===== config.mk =====
export PLATFORM = ihp-sg13g2
export DESIGN_NAME = color_classifier
export DESIGN_NICKNAME = d
export VERILOG_FILES = /design/src/rtl/color_classifier.sv
export SDC_FILE = /design/constraint.sdc
export NUM_CORES = 1
export LEC_CHECK = 0
export ABC_AREA = 1
export ABC_CLOCK_PERIOD_IN_PS = 3700
export BUFFER_PORTS_ARGS = -buffer_cell sg13g2_buf_2
export CAP_MARGIN = 10
export CORE_MARGIN = 20
export CORE_UTILIZATION = 48
export CTS_CLUSTER_DIAMETER = 60
export DETAILED_ROUTE_END_ITERATION = 10
export PLACE_DENSITY = 0.65
export SETUP_SLACK_MARGIN = 0.4
export SYNTH_ARGS = -nofsm -noshare
export SYNTH_HDL_FRONTEND = slang
export SYNTH_SLANG_ARGS = --single-unit

===== constraint.sdc =====
create_clock -name clk -period 3.7 [get_ports clk]
set_input_delay 0.74 -clock clk [delete_from_list [all_inputs] [get_ports clk]]
set_output_delay 0.74 -clock clk [all_outputs]
set_load 0.01 [all_outputs]

===== src/rtl/color_classifier.sv =====
`timescale 1ns/1ps
`default_nettype none
// ============================================================================
//  Module   : color_classifier
//  Purpose  : Periodically samples RGBC high bytes, normalises R/G/B against
//             clear with a restoring divider and publishes a colour class.
//             Optional debounce: define CLASSIFIER_STABILITY_FILTER_EN.
//  Revision : 1.0  initial release
// ============================================================================
module color_classifier #(
    parameter int SAMPLE_DIV   = 36000,
    parameter int DARK_TH      = 16,
    parameter int GRAY_MARGIN  = 24,
    parameter int STABLE_COUNT = 3
) (
    input  logic       clk,
    input  logic       rst,
    input  logic [7:0] red,
    input  logic [7:0] green,
    input  logic [7:0] blue,
    input  logic [7:0] clear,
    output logic [2:0] color,
    output logic       color_valid,
    output logic [7:0] norm_r,
    output logic [7:0] norm_g,
    output logic [7:0] norm_b,
    output logic       busy
);

    localparam int         c_timer_w = $clog2(SAMPLE_DIV);
    localparam logic [8:0] c_dark_th = 9'(DARK_TH);
    localparam logic [8:0] c_gray    = 9'(GRAY_MARGIN);

    localparam logic [2:0] c_cls_dark  = 3'd0;
    localparam logic [2:0] c_cls_red   = 3'd1;
    localparam logic [2:0] c_cls_green = 3'd2;
    localparam logic [2:0] c_cls_blue  = 3'd3;
    localparam logic [2:0] c_cls_white = 3'd4;

    if (SAMPLE_DIV < 64 || STABLE_COUNT < 1) begin : g_param_check
        $error("color_classifier: SAMPLE_DIV must be >= 64 and STABLE_COUNT >= 1");
    end

    typedef enum logic [2:0] {
        S_IDLE     = 3'd0,
        S_CAPTURE  = 3'd1,
        S_DIV      = 3'd2,
        S_CLASSIFY = 3'd3,
        S_FILTER   = 3'd4
    } state_t;

    state_t                 r_state;
    logic [c_timer_w-1:0]   r_timer;
    logic [7:0]             r_g;
    logic [7:0]             r_b;
    logic [7:0]             r_clear;
    logic [15:0]            r_num;
    logic [7:0]             r_rem;
    logic [15:0]            r_quot;
    logic [3:0]             r_bit;
    logic [1:0]             r_ch;
    logic [7:0]             r_q_r;
    logic [7:0]             r_q_g;
    logic [7:0]             r_q_b;
    logic [2:0]             r_class;

    function automatic logic [15:0] f_scale(input logic [7:0] v);
        return {v, 8'h00} - {8'h00, v};
    endfunction

    logic w_tick;
    assign w_tick = (r_timer == c_timer_w'(SAMPLE_DIV - 1));

    // One restoring-division step; the remainder always stays below the divisor.
    logic [8:0]  w_shift;
    logic        w_ge;
    logic [7:0]  w_rem_nxt;
    logic [15:0] w_quot_nxt;
    logic [7:0]  w_sat;
    logic [15:0] w_next_num;

    assign w_shift    = {r_rem, r_num[15]};
    assign w_ge       = (w_shift >= {1'b0, r_clear});
    assign w_rem_nxt  = w_ge ? 8'(w_shift - {1'b0, r_clear}) : w_shift[7:0];
    assign w_quot_nxt = {r_quot[14:0], w_ge};
    assign w_sat      = (r_clear == 8'd0)     ? 8'd0  :
                        (|w_quot_nxt[15:8])   ? 8'hFF : w_quot_nxt[7:0];
    assign w_next_num = (r_ch == 2'd0) ? f_scale(r_g) : f_scale(r_b);

    logic [7:0] w_max;
    logic [7:0] w_min;
    logic [7:0] w_spread;
    logic [2:0] w_class;

    always_comb begin
        w_max = r_q_r;
        if (r_q_g > w_max) w_max = r_q_g;
        if (r_q_b > w_max) w_max = r_q_b;
        w_min = r_q_r;
        if (r_q_g < w_min) w_min = r_q_g;
        if (r_q_b < w_min) w_min = r_q_b;
        w_spread = w_max - w_min;

        if ({1'b0, r_clear} < c_dark_th)
            w_class = c_cls_dark;
        else if ({1'b0, w_spread} < c_gray)
            w_class = c_cls_white;
        else if (r_q_r >= r_q_g && r_q_r >= r_q_b)
            w_class = c_cls_red;
        else if (r_q_g >= r_q_b)
            w_class = c_cls_green;
        else
            w_class = c_cls_blue;
    end

    logic       w_publish;
    logic [2:0] w_color_nxt;

`ifdef CLASSIFIER_STABILITY_FILTER_EN
    localparam int                 c_cnt_w  = $clog2(STABLE_COUNT + 1);
    localparam logic [c_cnt_w-1:0] c_stable = c_cnt_w'(STABLE_COUNT);

    logic [2:0]         r_cand;
    logic [c_cnt_w-1:0] r_cnt;
    logic [2:0]         w_cand_nxt;
    logic [c_cnt_w-1:0] w_cnt_nxt;

    always_comb begin
        w_cand_nxt = r_cand;
        w_cnt_nxt  = r_cnt;
        if (r_class == r_cand) begin
            if (r_cnt != c_stable)
                w_cnt_nxt = r_cnt + 1'b1;
        end else begin
            w_cand_nxt = r_class;
            w_cnt_nxt  = c_cnt_w'(1);
        end
    end

    assign w_publish   = (w_cnt_nxt == c_stable) && (w_cand_nxt != color);
    assign w_color_nxt = w_cand_nxt;
`else
    assign w_publish   = (r_class != color);
    assign w_color_nxt = r_class;
`endif

    always_ff @(posedge clk or negedge rst) begin
        if (!rst) begin
            r_state     <= S_IDLE;
            r_timer     <= '0;
            r_g         <= '0;
            r_b         <= '0;
            r_clear     <= '0;
            r_num       <= '0;
            r_rem       <= '0;
            r_quot      <= '0;
            r_bit       <= '0;
            r_ch        <= '0;
            r_q_r       <= '0;
            r_q_g       <= '0;
            r_q_b       <= '0;
            r_class     <= '0;
            color       <= '0;
            color_valid <= 1'b0;
            norm_r      <= '0;
            norm_g      <= '0;
            norm_b      <= '0;
            busy        <= 1'b0;
`ifdef CLASSIFIER_STABILITY_FILTER_EN
            r_cand      <= '0;
            r_cnt       <= '0;
`endif
        end else begin
            r_timer     <= w_tick ? '0 : r_timer + 1'b1;
            color_valid <= 1'b0;

            case (r_state)
                S_IDLE: begin
                    if (w_tick) begin
                        r_state <= S_CAPTURE;
                        busy    <= 1'b1;
                    end
                end
                S_CAPTURE: begin
                    // Red is scaled straight from the port in the same edge it would be latched.
                    r_g     <= green;
                    r_b     <= blue;
                    r_clear <= clear;
                    r_num   <= f_scale(red);
                    r_rem   <= '0;
                    r_quot  <= '0;
                    r_bit   <= '0;
                    r_ch    <= '0;
                    r_state <= S_DIV;
                end
                S_DIV: begin
                    r_bit <= r_bit + 1'b1;
                    if (r_bit == 4'd15) begin
                        case (r_ch)
                            2'd0:    r_q_r <= w_sat;
                            2'd1:    r_q_g <= w_sat;
                            default: r_q_b <= w_sat;
                        endcase
                        r_rem  <= '0;
                        r_quot <= '0;
                        r_num  <= w_next_num;
                        r_ch   <= r_ch + 1'b1;
                        if (r_ch == 2'd2)
                            r_state <= S_CLASSIFY;
                    end else begin
                        r_rem  <= w_rem_nxt;
                        r_quot <= w_quot_nxt;
                        r_num  <= {r_num[14:0], 1'b0};
                    end
                end
                S_CLASSIFY: begin
                    r_class <= w_class;
                    r_state <= S_FILTER;
                end
                S_FILTER: begin
                    norm_r <= r_q_r;
                    norm_g <= r_q_g;
                    norm_b <= r_q_b;
`ifdef CLASSIFIER_STABILITY_FILTER_EN
                    r_cand <= w_cand_nxt;
                    r_cnt  <= w_cnt_nxt;
`endif
                    if (w_publish) begin
                        color       <= w_color_nxt;
                        color_valid <= 1'b1;
                    end
                    busy    <= 1'b0;
                    r_state <= S_IDLE;
                end
                default: begin
                    busy    <= 1'b0;
                    r_state <= S_IDLE;
                end
            endcase
        end
    end

endmodule
`default_nettype wire


==> metrics <==
largest net degree at the start of global routing 17; CP max FO 8; crit path time final 3020 ps; CTS H-tree lvls 5; CP peak stage delay 280 ps; Vias per Instance 5.92; chip width 214 µm; WL Metal2 14,200 µm; ANT cells 0; Die H 214 µm; post-route setup slack 676 ps; IR drop worst, VDD 9.10 mV; Clk Tree Root Cell buf_8; pwr dens 238 nW/µm²; status complete, but fails checks; fin nets 1,191; core area 29,600 µm²; Metal4 routed WL 906 µm; DRC viols 0; layout cell share with drive strength beyond 1 14.9%; worst clock skew 6.56 ps; crit path DAT 3270 ps; row count 45; fin crit share 81.7%; final setup TNS 0 ps; Synth cell types 32; CTS Hold Bufs 0; hpwl dp 20,800 µm; initial antenna violation count 0; # fillers 1,662; Crit Path Category flip-flop to flip-flop; area grow syn2layout 15.6%; CTS sink cnt 144; fin. max-slew vios 0; sequential fraction of the synthesis area 48.4%; DR pass1 iterations 4; Port Buffers 62; top sig layer Metal5; max-fanout violation count 1; clock-pin slew on the worst setup and hold paths 30 ps; slew of the pin with the lowest slew margin 652 ps; DR WL/cell 23.2 µm; Syn. warnings 1; worst min-delay path class flip-flop to flip-flop; Leak 890 nW; Num CTS Buffers 49; Mapped Cells 1,016; remaining global-route overflow 0; failing checks max-fanout violations; Worst Setup Start Kind flip-flop; Final setup violation count 0; Rel. slew slack 74.0%; unrepaired setup endpoints after global routing false; Post-Syn Nets 1,050; FMAX 0.331 GHz; global-route wire length before repair 43,600 µm; dpl ws 616 ps; Synth Register Bits 144; most frequent cells in the layout nand2_1, inv_1, dfrbpq_1; via count 6,936; Worst-Skew Late Latency 370 ps; Tapcells 0; CP Data Required Time 3950 ps; Reg area 7050 µm²; area of the multi-input gates 6330 µm²; Mapped Area 14,600 µm²; Initial Util 49.3%; routed wl Metal3 12,100 µm; Synth Area per Inst 14.4 µm²; drt initial violations 358; GP Congestion 0.504; CP max stage cell dfrbpq_1; endpoint class of the critical path flip-flop; full die area 45,900 µm²; Routed Antenna Nets 0; number of I/O pins 63; gr usage total 8.12%; CTS Buffer Depth 3; commonest non-fill, non-tap cell in the layout nand2_1; vias in the first global route 6,982; drt total wl 27,200 µm; final hold vios 0; Worst path most repeated cell nand2_2; max-cap violations 0; CTS tree built
state kept, by name (all words and copies together) (netlist names):
register / flops
r_b: 8
r_g: 8
r_class: 3
r_bit: 4
r_state: 3
r_q_b: 8
r_clear: 8
r_q_g: 8
norm_b: 8
r_quot: 15
busy: 1
color: 3
r_q_r: 8
color_valid: 1
norm_g: 8
r_timer: 16
r_ch: 2
norm_r: 8
r_rem: 8
r_num: 16
kinds of logic after synthesis:
logic type	count (synthesis)	synth area share, %
AOI/OAI and AO/OA	221	14.8
DFF	144	48.4
xor gates and xnor gates	33	3.28
muxes	13	1.62
and+or+nand+nor	424	23.7
buffers and inverters	181	8.22
final timing paths:
path	start	to	slack (ps)	cells after the start
min	r_timer[0]	r_timer[0]	260	1
max	r_q_r[3]	r_class[1]	680	33
max in group asynchronous	rst	norm_b[2]	2210	5
max reg2reg	r_q_r[3]	r_class[1]	680	33
min in group asynchronous	rst	r_state[0]	750	2
min reg2reg	r_timer[0]	r_timer[0]	260	1
per-stage QoR:
step           total power (W)  cells  hold slack (ps)  util (%)  area [µm²]
4_1_cts                0.00403   1167              267      56.9       16800
3_5_place_dp           0.00218   1102              259      51.5       15200
2_1_floorplan          0.00214   1016              246         -       14600
3_3_place_gp           0.00218   1102              259      51.5       15200
5_1_grt                0.00411   1171              291      57.0       16900
6_report               0.00401   1171              263      57.0       16900
synthesized netlist by cell type, drive strengths merged:
library cell  number  area share [%]
a21oi             84             5.3
nor4               5            0.37
nor3              22             1.4
mux2              13             1.6
nand4              6            0.45
o21ai             96             6.0
dfrbpq           144              48
a21o               4            0.35
a22oi             22             1.6
inv              144             5.8
nand2            190              10
buf               37             2.4
nor2b              9            0.58
nand3             39             2.4
a221oi            15             1.5
xnor2             26             2.6
nor2             135             6.9
nand2b            14            0.91
and2               2            0.12
nand3b             2            0.17
xor2               7            0.70
power by group:
| part | total [W] | switching [W] | internal, W |
|---|---|---|---|
| Sequential | 0.00209 | 0.00000694 | 0.00208 |
| Combinational | 0.0000738 | 0.0000446 | 0.0000290 |
| Clock | 0.00185 | 0.000557 | 0.00129 |
repair_timing:
item                                    in CTS  in global routing
resized for setup                            0                  3
endpoints found under the setup margin       0                  3
setup buffers                                0                  4
area by class of cell:
cell class	instances	share of cell area, %
clock inverters	16	0.517
multi-input cells	691	37.5
repair buffers	127	6.17
flip-flops and latches	144	41.8
inverters	144	5.00
clock buffers	49	8.92
routing by layer:
layer / up-vias / track usage (%)
Metal1: 3711 / -
Metal5: - / 0
Metal4: 2 / 0.243
Metal3: 132 / 13.0
Metal2: 3091 / 20.0
critical path: cells and delay by family, from the launching register on:
kind            cells  cell delay [ps]
simple gates       26             1820
buf+inv             4              490
compound gates      3              330
flops               1              280
(Power assumes the default switching activity.)
